`config.mk`:
```
export PLATFORM = ihp-sg13g2
export DESIGN_NAME = ula_seq_flat
export DESIGN_NICKNAME = d
export VERILOG_FILES = /design/src/rtl/ula_seq_if.sv /design/src/rtl/ula_seq.sv /design/src/flat_wrapper.sv
export SDC_FILE = /design/constraint.sdc
export NUM_CORES = 1
export LEC_CHECK = 0
export BUFFER_PORTS_ARGS = -buffer_cell sg13g2_buf_2
export CAP_MARGIN = 20
export CORE_UTILIZATION = 45
export CTS_BUF_LIST = sg13g2_buf_4
export CTS_CLUSTER_DIAMETER = 40
export DETAILED_ROUTE_END_ITERATION = 7
export PLACE_DENSITY = 0.72
export RECOVER_POWER = 25
export SLEW_MARGIN = 5
export SYNTH_ARGS = -nofsm -noshare
export SYNTH_HDL_FRONTEND = slang
export SYNTH_SLANG_ARGS = --single-unit
```
`constraint.sdc`:
```
create_clock -name clk -period 1.8 [get_ports clk]
set_input_delay 0.18 -clock clk [delete_from_list [all_inputs] [get_ports clk]]
set_output_delay 0.18 -clock clk [all_outputs]
set_load 0.01 [all_outputs]
```
`src/rtl/ula_seq_if.sv`:
```
// ula_seq_if: request/response bundle between the operand/decoder side and ula_seq.
//   master: drives start, opcode, temp1, temp2; observes busy, done, illegal,
//           result, result_hi, flag_z/c/n/v.
//   slave : the execution unit (mirror image of master).
interface ula_seq_if #(
  parameter int unsigned WIDTH = 8
) ();

  logic             start;
  logic [4:0]       opcode;
  logic [WIDTH-1:0] temp1;
  logic [WIDTH-1:0] temp2;
  logic             busy;
  logic             done;
  logic             illegal;
  logic [WIDTH-1:0] result;
  logic [WIDTH-1:0] result_hi;
  logic             flag_z;
  logic             flag_c;
  logic             flag_n;
  logic             flag_v;

  modport master (
    output start, opcode, temp1, temp2,
    input  busy, done, illegal, result, result_hi,
    input  flag_z, flag_c, flag_n, flag_v
  );

  modport slave (
    input  start, opcode, temp1, temp2,
    output busy, done, illegal, result, result_hi,
    output flag_z, flag_c, flag_n, flag_v
  );

endinterface

```
`src/rtl/ula_seq.sv`:
```
// ula_seq: sequenced ALU stage. Latches opcode/temp1/temp2 on start (IDLE only),
// executes single-cycle ops in EXEC or an iterative shift-add multiply in MUL,
// then pulses done for one cycle. Result and flags hold until the next
// completed legal operation.
//   clk, rst : clock and synchronous active-high reset
//   bus      : ula_seq_if.slave (start/opcode/temp1/temp2 in; busy, done,
//              illegal, result, result_hi, flag_z/c/n/v out, all registered)
// Build option: define ULA_MUL_EN to build the multiplier (opcode 01010);
// otherwise that opcode completes as illegal and result_hi stays 0.
module ula_seq #(
  parameter int unsigned WIDTH = 8
) (
  input  logic      clk,
  input  logic      rst,
  ula_seq_if.slave  bus
);

  localparam int unsigned W1   = WIDTH + 1;
  localparam int unsigned MSB  = WIDTH - 1;
  localparam int unsigned SHW  = (WIDTH > 1) ? $clog2(WIDTH) : 1;
  localparam int unsigned CNTW = $clog2(WIDTH + 1);

  localparam logic [1:0] S_IDLE = 2'd0;
  localparam logic [1:0] S_EXEC = 2'd1;
  localparam logic [1:0] S_MUL  = 2'd2;
  localparam logic [1:0] S_DONE = 2'd3;

  localparam logic [4:0] OP_ADD   = 5'b00100;
  localparam logic [4:0] OP_SUB   = 5'b00101;
  localparam logic [4:0] OP_AND   = 5'b00110;
  localparam logic [4:0] OP_OR    = 5'b00111;
  localparam logic [4:0] OP_XOR   = 5'b01000;
  localparam logic [4:0] OP_CMP   = 5'b01001;
  localparam logic [4:0] OP_MUL   = 5'b01010;
  localparam logic [4:0] OP_SHL   = 5'b01011;
  localparam logic [4:0] OP_SHR   = 5'b01100;
  localparam logic [4:0] OP_NOT   = 5'b01101;
  localparam logic [4:0] OP_INC   = 5'b01111;
  localparam logic [4:0] OP_DEC   = 5'b10000;
  localparam logic [4:0] OP_NEG   = 5'b10001;
  localparam logic [4:0] OP_MOV   = 5'b10010;
  localparam logic [4:0] OP_PASSB = 5'b10011;

  logic [1:0]       state_q, state_d;
  logic [4:0]       op_q;
  logic [WIDTH-1:0] a_q, b_q;

  logic [WIDTH-1:0] result_q, result_hi_q;
  logic             z_q, c_q, n_q, v_q;
  logic             busy_q, done_q, illegal_q;

  logic             start_mul_c;

  // Extended-width arithmetic: bit WIDTH carries the carry-out or borrow.
  logic [WIDTH:0]   add_w, sub_w, inc_w, dec_w, neg_w, shl_w, shr_w;
  logic [SHW-1:0]   shamt;

  logic [WIDTH-1:0] alu_r;
  logic             alu_c, alu_v, alu_wr, alu_legal;

`ifdef ULA_MUL_EN
  logic [2*WIDTH-1:0] prod_q;
  logic [CNTW-1:0]    cnt_q;
  logic [WIDTH:0]     mul_sum;

  assign start_mul_c = (bus.opcode == OP_MUL);
  // One shift-add step: add multiplicand into the high half when the current
  // multiplier bit (prod_q[0]) is set, then shift the whole product right.
  assign mul_sum = {1'b0, prod_q[2*WIDTH-1:WIDTH]} + (prod_q[0] ? {1'b0, a_q} : W1'(0));
`else
  assign start_mul_c = 1'b0;
`endif

  assign shamt = b_q[SHW-1:0];
  assign add_w = {1'b0, a_q} + {1'b0, b_q};
  assign sub_w = {1'b0, a_q} - {1'b0, b_q};
  assign inc_w = {1'b0, a_q} + W1'(1);
  assign dec_w = {1'b0, a_q} - W1'(1);
  assign neg_w = W1'(0) - {1'b0, a_q};
  // Shift-outs land in the extra bit, so a zero shift naturally gives C=0.
  assign shl_w = {1'b0, a_q} << shamt;
  assign shr_w = {a_q, 1'b0} >> shamt;

  // State register
  always_ff @(posedge clk) begin
    if (rst) state_q <= S_IDLE;
    else     state_q <= state_d;
  end

  // Next-state logic
  always_comb begin
    state_d = state_q;
    case (state_q)
      S_IDLE: if (bus.start) state_d = start_mul_c ? S_MUL : S_EXEC;
      S_EXEC: state_d = S_DONE;
`ifdef ULA_MUL_EN
      S_MUL:  if (cnt_q == CNTW'(WIDTH)) state_d = S_DONE;
`else
      S_MUL:  state_d = S_IDLE;
`endif
      S_DONE: state_d = S_IDLE;
      default: state_d = S_IDLE;
    endcase
  end

  // Single-cycle ALU on the latched operands
  always_comb begin
    alu_r     = '0;
    alu_c     = 1'b0;
    alu_v     = 1'b0;
    alu_wr    = 1'b1;
    alu_legal = 1'b1;
    case (op_q)
      OP_ADD: begin
        alu_r = add_w[WIDTH-1:0];
        alu_c = add_w[WIDTH];
        alu_v = (a_q[MSB] ~^ b_q[MSB]) & (add_w[MSB] ^ a_q[MSB]);
      end
      OP_SUB, OP_CMP: begin
        alu_r  = sub_w[WIDTH-1:0];
        alu_c  = sub_w[WIDTH];
        alu_v  = (a_q[MSB] ^ b_q[MSB]) & (sub_w[MSB] ^ a_q[MSB]);
        alu_wr = (op_q == OP_SUB);
      end
      OP_AND:   alu_r = a_q & b_q;
      OP_OR:    alu_r = a_q | b_q;
      OP_XOR:   alu_r = a_q ^ b_q;
      OP_SHL: begin
        alu_r = shl_w[WIDTH-1:0];
        alu_c = shl_w[WIDTH];
      end
      OP_SHR: begin
        alu_r = shr_w[WIDTH:1];
        alu_c = shr_w[0];
      end
      OP_NOT:   alu_r = ~a_q;
      OP_INC: begin
        alu_r = inc_w[WIDTH-1:0];
        alu_c = inc_w[WIDTH];
        alu_v = ~a_q[MSB] & inc_w[MSB];
      end
      OP_DEC: begin
        alu_r = dec_w[WIDTH-1:0];
        alu_c = dec_w[WIDTH];
        alu_v = a_q[MSB] & ~dec_w[MSB];
      end
      OP_NEG: begin
        alu_r = neg_w[WIDTH-1:0];
        alu_c = neg_w[WIDTH];
        alu_v = a_q[MSB] & neg_w[MSB];
      end
      OP_MOV:   alu_r = a_q;
      OP_PASSB: alu_r = b_q;
      // Multiply runs in its own state; it only lands here when not built.
      OP_MUL:   alu_legal = 1'b0;
      default:  alu_legal = 1'b0;
    endcase
  end

  // Operand latch, result/flag registers and handshake outputs
  always_ff @(posedge clk) begin
    if (rst) begin
      op_q        <= '0;
      a_q         <= '0;
      b_q         <= '0;
      result_q    <= '0;
      result_hi_q <= '0;
      z_q         <= 1'b0;
      c_q         <= 1'b0;
      n_q         <= 1'b0;
      v_q         <= 1'b0;
      busy_q      <= 1'b0;
      done_q      <= 1'b0;
      illegal_q   <= 1'b0;
`ifdef ULA_MUL_EN
      prod_q      <= '0;
      cnt_q       <= '0;
`endif
    end else begin
      busy_q    <= (state_d != S_IDLE);
      done_q    <= (state_d == S_DONE);
      illegal_q <= (state_q == S_EXEC) && !alu_legal;

      if (state_q == S_IDLE && bus.start) begin
        op_q <= bus.opcode;
        a_q  <= bus.temp1;
        b_q  <= bus.temp2;
`ifdef ULA_MUL_EN
        prod_q <= {{WIDTH{1'b0}}, bus.temp2};
        cnt_q  <= '0;
`endif
      end

      if (state_q == S_EXEC && alu_legal) begin
        if (alu_wr) result_q <= alu_r;
        z_q <= (alu_r == '0);
        n_q <= alu_r[MSB];
        c_q <= alu_c;
        v_q <= alu_v;
      end

`ifdef ULA_MUL_EN
      // WIDTH iterations, then one cycle to publish the product.
      if (state_q == S_MUL) begin
        if (cnt_q != CNTW'(WIDTH)) begin
          prod_q <= {mul_sum, prod_q[WIDTH-1:1]};
          cnt_q  <= cnt_q + CNTW'(1);
        end else begin
          result_q    <= prod_q[WIDTH-1:0];
          result_hi_q <= prod_q[2*WIDTH-1:WIDTH];
          z_q         <= (prod_q == '0);
          n_q         <= 1'b0;
          c_q         <= 1'b0;
          v_q         <= 1'b0;
        end
      end
`endif
    end
  end

  assign bus.busy      = busy_q;
  assign bus.done      = done_q;
  assign bus.illegal   = illegal_q;
  assign bus.result    = result_q;
  assign bus.result_hi = result_hi_q;
  assign bus.flag_z    = z_q;
  assign bus.flag_c    = c_q;
  assign bus.flag_n    = n_q;
  assign bus.flag_v    = v_q;

endmodule
```
`src/flat_wrapper.sv`:
```
// flat-port wrapper written by rule: the top's interface ports become plain ports
module ula_seq_flat 
#(
  parameter int unsigned WIDTH = 8
)
  (clk, rst, bus_start, bus_opcode, bus_temp1, bus_temp2, bus_busy, bus_done, bus_illegal, bus_result, bus_result_hi, bus_flag_z, bus_flag_c, bus_flag_n, bus_flag_v);
  ula_seq_if #(.WIDTH(WIDTH)) bus_i ();
  input  logic clk;
  input  logic rst;
  input wire logic [$bits(bus_i.start)-1:0] bus_start;
  input wire logic [$bits(bus_i.opcode)-1:0] bus_opcode;
  input wire logic [$bits(bus_i.temp1)-1:0] bus_temp1;
  input wire logic [$bits(bus_i.temp2)-1:0] bus_temp2;
  output wire logic [$bits(bus_i.busy)-1:0] bus_busy;
  output wire logic [$bits(bus_i.done)-1:0] bus_done;
  output wire logic [$bits(bus_i.illegal)-1:0] bus_illegal;
  output wire logic [$bits(bus_i.result)-1:0] bus_result;
  output wire logic [$bits(bus_i.result_hi)-1:0] bus_result_hi;
  output wire logic [$bits(bus_i.flag_z)-1:0] bus_flag_z;
  output wire logic [$bits(bus_i.flag_c)-1:0] bus_flag_c;
  output wire logic [$bits(bus_i.flag_n)-1:0] bus_flag_n;
  output wire logic [$bits(bus_i.flag_v)-1:0] bus_flag_v;
  assign bus_i.start = bus_start;
  assign bus_i.opcode = bus_opcode;
  assign bus_i.temp1 = bus_temp1;
  assign bus_i.temp2 = bus_temp2;
  assign bus_busy = bus_i.busy;
  assign bus_done = bus_i.done;
  assign bus_illegal = bus_i.illegal;
  assign bus_result = bus_i.result;
  assign bus_result_hi = bus_i.result_hi;
  assign bus_flag_z = bus_i.flag_z;
  assign bus_flag_c = bus_i.flag_c;
  assign bus_flag_n = bus_i.flag_n;
  assign bus_flag_v = bus_i.flag_v;
  ula_seq #(.WIDTH(WIDTH)) u_core (.clk(clk), .rst(rst), .bus(bus_i));
endmodule
```
## Word-level counts from Yosys, hierarchy flattened

Cells that the tools add are included.

| storage, ports and cells | value |
|---|---|
| output and inout port bits | 23 |
| bits in registers | 38 |
| memories | 0 |
| word-level logic and storage cells | 70 |
| bits in read-only memories | 0 |
| bits in latches | 0 |
| bits in writable memories | 0 |
| input bits | 24 |

| operators by class | value |
|---|---|
| eq/ne operators | 18 |
| div/mod/pow operators | 0 |
| multiplexer cells | 7 |
| reductions and logical operators | 11 |
| order comparisons | 0 |
| shift operators | 2 |
| add/sub/neg operators | 5 |
| bitwise logic cells | 15 |
| $mul | 0 |

Operator list:

| cell | count |
|---|---|
| 8-bit one-hot mux with 13 select lines | 1 |
| 5-bit by 4-bit == test with 1-bit output (second input constant) | 6 |
| 5-bit by 3-bit == test with 1-bit output (second input constant) | 4 |
| 5-bit == test (second input constant) | 4 |
| 14-bit OR reduction | 1 |
| 8-bit by 1-bit adder with 9-bit output (second input constant) | 1 |
| 8-bit by 8-bit adder with 9-bit output | 1 |
| 8-bit by 3-bit left shift with 9-bit output | 1 |
| 9-bit by 3-bit right shift with 9-bit output | 1 |
| 1-bit by 8-bit subtractor with 9-bit output (first input constant) | 1 |
| 8-bit by 1-bit subtractor with 9-bit output (second input constant) | 1 |
| 8-bit by 8-bit subtractor with 9-bit output | 1 |
| 8-bit AND | 1 |
| 8-bit zero test | 1 |
| 8-bit inverter | 1 |
| 8-bit OR | 1 |
| 8-bit bitwise XOR | 1 |
| 1-bit one-hot mux with 7 select lines | 1 |
| 2-bit == test (second input constant) | 3 |
| 2-bit one-hot mux with 3 select lines | 1 |
| 1-bit AND | 5 |
| 1-bit one-hot mux with 5 select lines | 1 |
| 2-bit OR reduction | 2 |
| 1-bit logical AND | 3 |
| other kinds (10) | 14 |

## Depth between registers and ports, before layout

Gate-level depths: netlist of run 1.

| logic depth | value |
|---|---|
| depth in word-level cells | 5 |
| depth in mapped cells | 12 |
| mapped depth without buffers | 9 |

## Worst setup path before layout of run 1

Ideal clock, no wire load.

| path | value |
|---|---|
| path type | register to register |
| start point | register u_core.b_q[0] |
| end point | register u_core.z_q, in the netlist u_core.bus.flag_z |
| cell stages (with the launch flop) | 12 |
| path slack | 186 ps |
| setup time | 129 ps |
| period minus slack after synthesis | 1614 ps |
| arrival time | 1484 ps |
| path buffers | 2 |
| required time | 1671 ps |
| path through | dfrbpq_1 -> buf_8 -> buf_2 -> mux2_1 -> and4_1 -> a21o_1 -> a22oi_1 -> nand4_1 -> nor4_1 -> and4_1 -> nand4_1 -> o21ai_1 |

| on the way | value |
|---|---|
| word-level cells in the longest chain between the ends | 3 |
| elaborated cells between the ends (all ways) | 9 |
| classes of those cells | add/sub (2); shift (2); mux (1); bitwise (3); reduce/logical (1) |

Ends and longest elaborated chain:

| element | RTL line | RTL |
|---|---|---|
| from (decl) | ula_seq.sv:46 | `logic [WIDTH-1:0] a_q, b_q;` |
| from (signal assigned) | ula_seq.sv:187 | `b_q <= bus.temp2;` |
| 8-bit by 8-bit subtractor with 9-bit output (tied with other cells) | ula_seq.sv:76 | `assign sub_w = {1'b0, a_q} - {1'b0, b_q};` |
| 8-bit one-hot mux with 13 select lines (*) | ula_seq.sv:113 | `case (op_q)` |
| 8-bit zero test (*) | ula_seq.sv:196 | `z_q <= (alu_r == '0);` |
| to (signal assigned) | ula_seq.sv:196 |  |
| to (decl) | ula_seq.sv:49 | `logic z_q, c_q, n_q, v_q;` |

Mark *: on every way between the ends. The rest lies on a longest branch, timed or not.
A chain may end at the register's enable or synchronous reset.

## Worst setup path after layout of run 1

| path | value |
|---|---|
| start point | register u_core.op_q[0] |
| end point | register u_core.z_q, in the netlist u_core.bus.flag_z |

| on the way | value |
|---|---|
| word-level cells in the longest chain between the ends | 4 |
| elaborated cells between the ends (all ways) | 20 |
| classes of those cells | eq/ne (14); mux (2); reduce/logical (4) |

Ends and longest elaborated chain:

| element | RTL line | RTL |
|---|---|---|
| from (decl) | ula_seq.sv:45 | `logic [4:0] op_q;` |
| from (signal assigned) | ula_seq.sv:185 | `op_q <= bus.opcode;` |
| 5-bit by 4-bit == test with 1-bit output (tied with other cells) | ula_seq.sv:113 |  |
| 2-bit OR reduction or 14-bit OR reduction (tied branches) | - |  |
| 8-bit one-hot mux with 13 select lines or 1-bit 2-to-1 mux (tied branches) | ula_seq.sv:113 |  |
| 8-bit zero test or 1-bit logical AND (tied branches) | ula_seq.sv:196, ula_seq.sv:194 |  |

Several ways; a longest one is shown, not always the timed one.

==> results.sh, run 1 <==
export IMPL_fin_nets=816
export IMPL_fin_crit_ns=1.79
export IMPL_grt_max_degree=9
export IMPL_rsz0062_at_grt="true"
export IMPL_gp_congestion=0.639
export IMPL_insertion_delay_ns=0.23
export IMPL_core_area_um2=15900
export IMPL_io_buffers=38
export IMPL_place_hpwl_mm=15.6
export IMPL_wirelength_metal2_mm=9.63
export IMPL_hold_violations=0
export IMPL_end_kind="register"
export IMPL_path_clk_slew_ns=0.05
export IMPL_yosys_area_top_type_share_pct=23.8
export IMPL_drc_errors=0
export IMPL_drive_above_1_share_pct=14.5
export IMPL_drt_iter0_drc=448
export IMPL_path_max_fanout=7
export IMPL_vias_per_cell=6.53
export IMPL_yosysWarnings=1
export IMPL_yosysTopAreaCell="dfrbpq_1"
export IMPL_worst_ep_arrival_time_ns=1.89
export IMPL_overflow=0
export IMPL_antenna_found_initial=0
export IMPL_areaGrowthSynthToFinish_pct=21.8
export IMPL_initial_utilization_pct=46.6
export IMPL_route_metal4_wl_mm=2.07
export IMPL_relSlewSlack_pct=79.1
export IMPL_cts_tree="built"
export IMPL_die_w_um=163
export IMPL_ctsLongestPathBuffers=2
export IMPL_postRouteAntennaNets=0
export IMPL_cap_violations=0
export IMPL_maxSlewViolCount=0
export IMPL_tap_cells=0
export IMPL_status="completed"
export IMPL_clock_skew_ns=0.00577
export IMPL_synth_ff_type="dfrbpq_1"
export IMPL_cp_data_required_time_ns=1.91
export IMPL_grtUsageTotal_pct=9.97
export IMPL_reg2reg_depth=11
export IMPL_hp_start="bus_opcode[4]"
export IMPL_die_area_um2=26700
export IMPL_syn_area_per_cell_um2=12.0
export IMPL_setup_viol=0
export IMPL_fp_dieH_um=163
export IMPL_syn_inst=619
export IMPL_ff2ff_setup_slack_ns=0.01
export IMPL_drv_fanout=0
export IMPL_h_tree_depth=3
export IMPL_drt_pass1_iter_count=4
export IMPL_clkSinkCount=36
export IMPL_leakagePower_uw=0.466
export IMPL_synth_most_common_cell="nand2_1"
export IMPL_min_to="u_core.op_q[4]"
export IMPL_cts_root_buf="buf_4"
export IMPL_num_rows=33
export IMPL_cts_buffers=9
export IMPL_finalCritPeriodShare_pct=99.2
export IMPL_timing_rr_end="u_core.bus.flag_z"
export IMPL_ys_seq_area_share_pct=23.8
export IMPL_worst_slew_pin_slew_ns=0.524
export IMPL_holdBufCountCts=0
export IMPL_vias=5186
export IMPL_setup_ws_ns=0.0138
export IMPL_pwr_density_cell_nw_per_um2=250
export IMPL_ys_ff_latch=36
export IMPL_whs_ns=0.109
export IMPL_wirelength_mm=20.1
export IMPL_wl_metal3_mm=8.33
export IMPL_post_drt_wl_per_cell_um=25.4
export IMPL_grt_pass1_wl_mm=30.4
export IMPL_critPathKind="register to register"
export IMPL_yosys_top_cells_area="dfrbpq_1 (24%), nand2_1 (7.9%), a21oi_1 (5.7%)"
export IMPL_synthTopCellsByCount="nand2_1 (81), nor2_1 (57), a21oi_1 (47), o21ai_1 (44), buf_1 (43)"
export IMPL_irDropWorstVdd_uv=7790
export IMPL_grt_pass1_vias=4782
export IMPL_diodes=0
export IMPL_syn_cell_area_um2=7420
export IMPL_io_pins=47
export IMPL_r2r_start="u_core.op_q[0]"
export IMPL_hp_class="input port to register"
export IMPL_cp_start_kind="register"
export IMPL_ys_types=36
export IMPL_top_layer="Metal5"
export IMPL_dp_slack_ns=-0.0611
export IMPL_hold_depth=3
export IMPL_max_freq_mhz=560
export IMPL_finalPower_uw=2260
==> placed cells by master, fill, tap and decap left out, types with 6 or more instances in the layout <==
| cell | synthesis | routed |
|---|---|---|
| mux2_1 | 21 | 21 |
| nand2b_1 | 20 | 20 |
| a21oi_1 | 47 | 45 |
| nand3_1 | 16 | 16 |
| a22oi_1 | 27 | 27 |
| nor2b_1 | 23 | 23 |
| nor4_2 | 1 | 6 |
| tiehi | 1 | 36 |
| buf_8 | 3 | 6 |
| nand4_1 | 11 | 11 |
| a221oi_1 | 18 | 18 |
| nor4_1 | 16 | 11 |
| nand2_1 | 81 | 80 |
| tielo | 1 | 8 |
| a21o_1 | 16 | 16 |
| o21ai_1 | 44 | 44 |
| nor3_1 | 18 | 15 |
| nor2_1 | 57 | 56 |
| and2_1 | 10 | 9 |
| or2_1 | 9 | 9 |
| xor2_1 | 6 | 6 |
| dfrbpq_2 | 0 | 12 |
| buf_1 | 43 | 118 |
| buf_4 | 2 | 19 |
| nand3b_1 | 6 | 6 |
| inv_1 | 23 | 26 |
| buf_2 | 25 | 59 |
| dfrbpq_1 | 36 | 24 |
| xnor2_1 | 17 | 17 |
==> sequential cells by signal, indices dropped and copies added, names as in the netlist <==
register            flops
u_core.state_q          2
u_core.bus.flag_v       1
u_core.bus.result       8
u_core.bus.flag_n       1
u_core.a_q              8
u_core.bus.flag_z       1
u_core.bus.flag_c       1
u_core.b_q              8
u_core.op_q             5
u_core.bus.illegal      1
==> metal layers <==
metal	GRT usage, %	vias up
Metal2	25.0	2357
Metal1	-	2473
Metal4	0.996	15
Metal5	0	-
Metal3	15.1	341
==> timing repair <==
item	4_1_cts	5_1_grt
setup buffers	6	34
setup endpoints to repair	6	11
resized for setup	8	41
pin swaps	5	36
==> where the power goes <==
part	switching, uW	total [uW]	internal (uW)
Clock	220	411	190
Sequential	36.7	1180	1140
Combinational	379	672	293
Total	636	2260	1620
==> kinds of logic (layout without fill, tap and decap cells) <==
logic type	after synthesis	after routing	share of synthesized area, %
xor+xnor	23	23	4.50
compound gates	153	153	21.5
mux	22	22	5.65
buf+inv	96	229	10.3
simple gates	287	287	34.0
other cells	2	44	0.196
flops	36	36	23.8
==> cell type report <==
| type | instances | area, um^2 |
|---|---|---|
| Clock inverter | 4 | 21.8 |
| Multi-Input combinational cell | 485 | 4970 |
| Timing Repair Buffer | 193 | 1680 |
| Sequential cell | 36 | 1790 |
| Fill cell | 947 | 6890 |
| Clock buffer | 9 | 131 |
| Inverter | 23 | 127 |
| Tie cell | 44 | 319 |
==> worst max-delay path, stage by stage, from the launching register on <==
cell and delay [ns]:
dfrbpq_2 0.22, buf_1 0.12, buf_4 0.12, and2_2 0.12
buf_1 0.11, a221oi_1 0.25, a22oi_1 0.15, a21o_1 0.14
a221oi_1 0.09, buf_2 0.13, nand4_1 0.12, o21ai_1 0.10
==> worst max-delay path by stage <==
stage | endpoint | start | depth (start not counted)
final | u_core.bus.flag_z | u_core.op_q[0] | 11
after global routing | u_core.bus.flag_n | u_core.a_q[0] | 13
after CTS | u_core.bus.result[5] | u_core.op_q[2] | 11
after detailed placement | u_core.bus.flag_z | u_core.b_q[0] | 10
after global placement | u_core.bus.flag_z | u_core.b_q[0] | 10
after floorplan | u_core.bus.flag_z | u_core.b_q[0] | 11
==> per-stage QoR <==
step                TNS [ns]  std cells  cell area (um^2)  utilization (%)
CTS                        0        761              8590             54.0
finish                     0        794              9030             56.7
global route          -0.346        794              9030             56.7
floorplan                  0        661              7720                -
detailed placement    -0.191        742              8350             52.4
global placement     -0.0667        742              8350             52.4
Power figures use the tool's default switching activity.
==> run 2: changes to the inputs <==
Clock period 1.8 ns to 1.9 ns, I/O delays scaled along.
==> results.sh, run 2 (synthesis results as in run 1) <==
export IMPL_wirelength_metal2_mm=8.99
export IMPL_die_area_um2=26700
export IMPL_grt_max_degree=9
export IMPL_worst_slew_pin_slew_ns=0.521
export IMPL_n_fill_cell=972
export IMPL_drt_pass1_iter_count=5
export IMPL_insertion_delay_ns=0.23
export IMPL_io_buffers=38
export IMPL_die_w_um=163
export IMPL_critPathKind="register to register"
export IMPL_cts_buffers=9
export IMPL_diodes=0
export IMPL_finalCritPeriodShare_pct=97.0
export IMPL_pwr_density_cell_nw_per_um2=245
export IMPL_clock_skew_ns=0.00943
export IMPL_end_kind="register"
export IMPL_instances_no_fill=744
export IMPL_cp_start_kind="register"
export IMPL_grtUsageTotal_pct=9.64
export IMPL_worst_ep_arrival_time_ns=1.94
export IMPL_dp_slack_ns=0.0303
export IMPL_numPlacedInstances=716
export IMPL_wl_metal3_mm=7.85
export IMPL_final_cell_mix="buf_1 (86), nand2_1 (81), nor2_1 (56), buf_2 (52), a21oi_1 (47)"
export IMPL_r2r_start="u_core.a_q[2]"
export IMPL_hp_start="bus_temp2[1]"
export IMPL_relSlewSlack_pct=79.2
export IMPL_holdBufCountCts=0
export IMPL_route_metal4_wl_mm=2.01
export IMPL_place_hpwl_mm=15.4
export IMPL_vias_per_cell=6.63
export IMPL_final_common_cell="buf_1"
export IMPL_maxSlewViolCount=0
export IMPL_gp_congestion=0.644
export IMPL_hp_class="input port to register"
export IMPL_hold_violations=0
export IMPL_fin_nets=766
export IMPL_grt_pass1_wl_mm=29.7
export IMPL_postRouteAntennaNets=0
export IMPL_rsz0062_at_grt="true"
export IMPL_clkSinkCount=36
export IMPL_setup_viol=0
export IMPL_areaGrowthSynthToFinish_pct=14.5
export IMPL_io_pins=47
export IMPL_ff2ff_setup_slack_ns=0.06
export IMPL_critPathLaunch="u_core.a_q[2]"
export IMPL_post_drt_wl_per_cell_um=25.6
export IMPL_fp_dieH_um=163
export IMPL_grt_pass1_vias=4559
export IMPL_num_rows=33
export IMPL_drv_fanout=0
export IMPL_path_clk_slew_ns=0.05
export IMPL_core_area_um2=15900
export IMPL_fin_crit_ns=1.84
export IMPL_max_freq_mhz=543
export IMPL_min_to="u_core.b_q[1]"
export IMPL_reg2reg_depth=11
export IMPL_overflow=0
export IMPL_initial_utilization_pct=46.6
export IMPL_drt_iter0_drc=380
export IMPL_setup_ws_ns=0.0574
export IMPL_status="completed"
export IMPL_drc_errors=0
export IMPL_cts_tree="built"
export IMPL_path_max_fanout=8
export IMPL_leakagePower_uw=0.492
export IMPL_drive_above_1_share_pct=11.0
export IMPL_timing_rr_end="u_core.bus.flag_z"
export IMPL_antenna_found_initial=0
export IMPL_wirelength_mm=19.0
export IMPL_cp_data_required_time_ns=2.00
export IMPL_hold_depth=3
export IMPL_cts_root_buf="buf_4"
export IMPL_cap_violations=0
export IMPL_h_tree_depth=3
export IMPL_ctsLongestPathBuffers=2
export IMPL_irDropWorstVdd_uv=3010
export IMPL_tap_cells=0
export IMPL_vias=4936
[run 2: cell count changes in the layout (fill, tap and decap cells not counted), moves of 2 or more]
cell,change
a21oi_1,+2
a21oi_2,-2
buf_1,-32
buf_2,-7
buf_4,-6
buf_8,-5
dfrbpq_1,+8
dfrbpq_2,-8
[run 2: metrics by stage]
| step | power [uW] | utilization (%) | hold WS, ns | TNS, ns | cell area [um^2] |
|---|---|---|---|---|---|
| finish | 2080 | 53.3 | 0.125 | 0 | 8490 |
| global placement | 1660 | 51.1 | 0.290 | 0 | 8140 |
| floorplan | 1520 | - | 0.296 | 0 | 7720 |
| detailed placement | 1670 | 51.1 | 0.298 | 0 | 8140 |
| global route | 2180 | 53.3 | 0.103 | -0.197 | 8490 |
| CTS | 2050 | 52.1 | 0.118 | 0 | 8300 |
[run 2: cell type report]
cell class / instances / area, um^2 / area share, %
timing repair buffer: 143 / 1180 / 13.9
multi-input combinational: 485 / 4950 / 58.3
sequential: 36 / 1770 / 20.9
clock inverter: 4 / 21.8 / 0.256
clock buffer: 9 / 131 / 1.54
inverter: 23 / 125 / 1.47
tie: 44 / 319 / 3.76
[run 2: where the power goes]
group          switching, uW  internal, uW  total [uW]
clock                    211           181         392
sequential              33.9          1080        1110
combinational            339           236         575
total                    585          1490        2080
[run 2: critical path, cell delays in order, from the launching register on]
cell	delay [ns]
dfrbpq_1	0.19
buf_2	0.12
buf_1	0.17
buf_1	0.17
nor2b_1	0.06
a22oi_1	0.09
nand2b_1	0.09
nand4_1	0.16
nor4_2	0.21
and4_1	0.20
nand4_1	0.13
o21ai_1	0.10
[run 2: worst max path at each step]
stage	endpoint	slack, ns	cells after the start
global route	u_core.bus.result[6]	-0.06	12
detailed placement	u_core.bus.flag_z	0.03	9
finish	u_core.bus.flag_z	0.06	11
floorplan	u_core.bus.flag_z	0.29	11
global placement	u_core.bus.flag_z	0.08	10
CTS	u_core.bus.flag_z	0.01	10
[run 2: layer usage]
metal | share of wire [%] | global-route usage, % | vias to the layer above
Metal5 | 0.99 | 0.0270 | -
Metal1 | - | - | 2375
Metal2 | 47 | 25.1 | 2211
Metal4 | 11 | 0.601 | 25
Metal3 | 41 | 14.1 | 325
[run 2: repair_timing]
action                     CTS  global route
setup endpoints to repair    0             9
setup buffers                0            15
gates resized for setup      0            17
==> run 3: changes to the inputs <==
Settings changed: CORE_ASPECT_RATIO from default to 0.7, CTS_CLUSTER_SIZE from default to 6.
==> results.sh, run 3 (synthesis results as in run 1) <==
export IMPL_fin_nets=781
export IMPL_fin_crit_ns=1.84
export IMPL_grt_max_degree=9
export IMPL_maxSlewViolCount=0
export IMPL_areaGrowthSynthToFinish_pct=16.8
export IMPL_path_clk_slew_ns=0.05
export IMPL_critPathKind="register to register"
export IMPL_cts_buffers=9
export IMPL_final_cell_mix="buf_1 (93), nand2_1 (81), nor2_1 (55), buf_2 (55), a21oi_1 (46)"
export IMPL_status="completed"
export IMPL_critical_path_max_stage_delay_ns=0.25
export IMPL_relSlewSlack_pct=84.7
export IMPL_num_rows=28
export IMPL_worst_ep_arrival_time_ns=1.96
export IMPL_cp_start_kind="register"
export IMPL_numPlacedInstances=731
export IMPL_crit_slowest_cell="or4_1"
export IMPL_hp_class="input port to register"
export IMPL_final_common_cell="buf_1"
export IMPL_cp_data_required_time_ns=2.02
export IMPL_pwr_density_cell_nw_per_um2=243
export IMPL_end_kind="register"
export IMPL_overflow=0
export IMPL_instances_no_fill=759
export IMPL_clkSinkCount=36
export IMPL_path_max_fanout=8
export IMPL_hold_violations=0
export IMPL_wirelength_mm=19.7
export IMPL_fp_dieH_um=142
export IMPL_place_hpwl_mm=16.2
export IMPL_finalCritPeriodShare_pct=97.0
export IMPL_drive_above_1_share_pct=13.0
export IMPL_diodes=0
export IMPL_tap_cells=0
export IMPL_antenna_found_initial=0
export IMPL_setup_viol=0
export IMPL_grt_pass1_vias=4761
export IMPL_irDropWorstVdd_uv=3150
export IMPL_post_drt_wl_per_cell_um=26.0
export IMPL_insertion_delay_ns=0.24
export IMPL_drt_iter0_drc=403
export IMPL_grt_pass1_wl_mm=30.5
export IMPL_worst_slew_pin_slew_ns=0.384
export IMPL_drt_pass1_iter_count=5
export IMPL_drv_fanout=0
export IMPL_io_buffers=38
export IMPL_gp_congestion=0.550
export IMPL_h_tree_depth=3
export IMPL_die_w_um=188
export IMPL_grtUsageTotal_pct=9.84
export IMPL_vias_per_cell=6.44
export IMPL_crit_chain="buf_4, or4_1, nor4_2, buf_1, xnor2_1, o21ai_1, nand4_1, nand4_1, or4_1, a21oi_1, nor2_1"
export IMPL_leakagePower_uw=0.491
export IMPL_vias=4887
export IMPL_die_area_um2=26800
export IMPL_ctsLongestPathBuffers=2
export IMPL_final_util_pct=53.5
export IMPL_io_pins=47
export IMPL_cts_tree="built"
export IMPL_postRouteAntennaNets=0
export IMPL_drc_errors=0
export IMPL_cap_violations=0
export IMPL_rsz0062_at_grt="true"
export IMPL_cts_root_buf="buf_4"
export IMPL_core_area_um2=16200
export IMPL_max_freq_mhz=543
export IMPL_initial_utilization_pct=45.8
export IMPL_clock_skew_ns=0.00991
run 3: changes by cell type in the layout (fill, tap and decap cells not counted), moves of 3 or more:
cell / delta
dfrbpq_2: +7
buf_1: +7
buf_2: +3
buf_4: +4
dfrbpq_1: -7
run 3: worst paths after layout:
check	depth (start not counted)	from	slack (ns)	endpoint
setup / recovery	11	u_core.a_q[0]	0.06	u_core.bus.result[7]
hold / removal	3	bus_temp2[3]	0.11	u_core.b_q[3]
setup reg to reg	11	u_core.a_q[0]	0.06	u_core.bus.result[7]
hold reg to reg	2	u_core.bus.result[0]	0.32	u_core.bus.result[0]
run 3: critical path: cells and delay by family, from the launching register on:
kind,cells,cell delay (ns)
xor+xnor,1,0.09
simple gates,6,0.98
compound gates,2,0.18
flops,1,0.22
buf+inv,2,0.24
run 3: repair_timing:
| item | CTS | global route |
|---|---|---|
| gates resized for setup | 0 | 34 |
| setup buffers | 1 | 14 |
| pin swaps | 1 | 17 |
| hold buffers | 0 | 0 |
| endpoints found under the setup margin | 6 | 9 |
run 3: where the power goes:
| group | internal (uW) | switching [uW] | total [uW] |
|---|---|---|---|
| combinational | 255 | 349 | 604 |
| sequential | 1080 | 34.3 | 1110 |
| clock | 180 | 204 | 384 |
run 3: layer usage:
metal / routed length [um] / vias to the layer above / GRT usage [%] / part of all wire, %
Metal5: 159 / - / 0.207 / 0.81
Metal3: 9440 / 247 / 16.9 / 48
Metal1: - / 2409 / - / -
Metal4: 1200 / 20 / 0.174 / 6.1
Metal2: 8910 / 2211 / 22.8 / 45
run 3: layout make-up:
class / count / area, um^2
Timing Repair Buffer: 158 / 1340
Sequential cell: 36 / 1780
Fill cell: 1028 / 7540
Tie cell: 44 / 319
Multi-Input combinational cell: 485 / 4940
Inverter: 23 / 127
Clock inverter: 4 / 21.8
Clock buffer: 9 / 131
run 3: through the flow:
stage          instance area (um^2)  hold slack, ns  TNS, ns  setup WS, ns  power, uW
2_1_floorplan                  7720           0.296        0         0.286       1520
3_3_place_gp                   8260           0.293        0        0.0413       1670
3_5_place_dp                   8260           0.305        0        0.0130       1680
4_1_cts                        8430           0.102        0        0.0106       2070
5_1_grt                        8660          0.0855   -0.103       -0.0311       2220
6_report                       8660           0.111        0        0.0577       2100
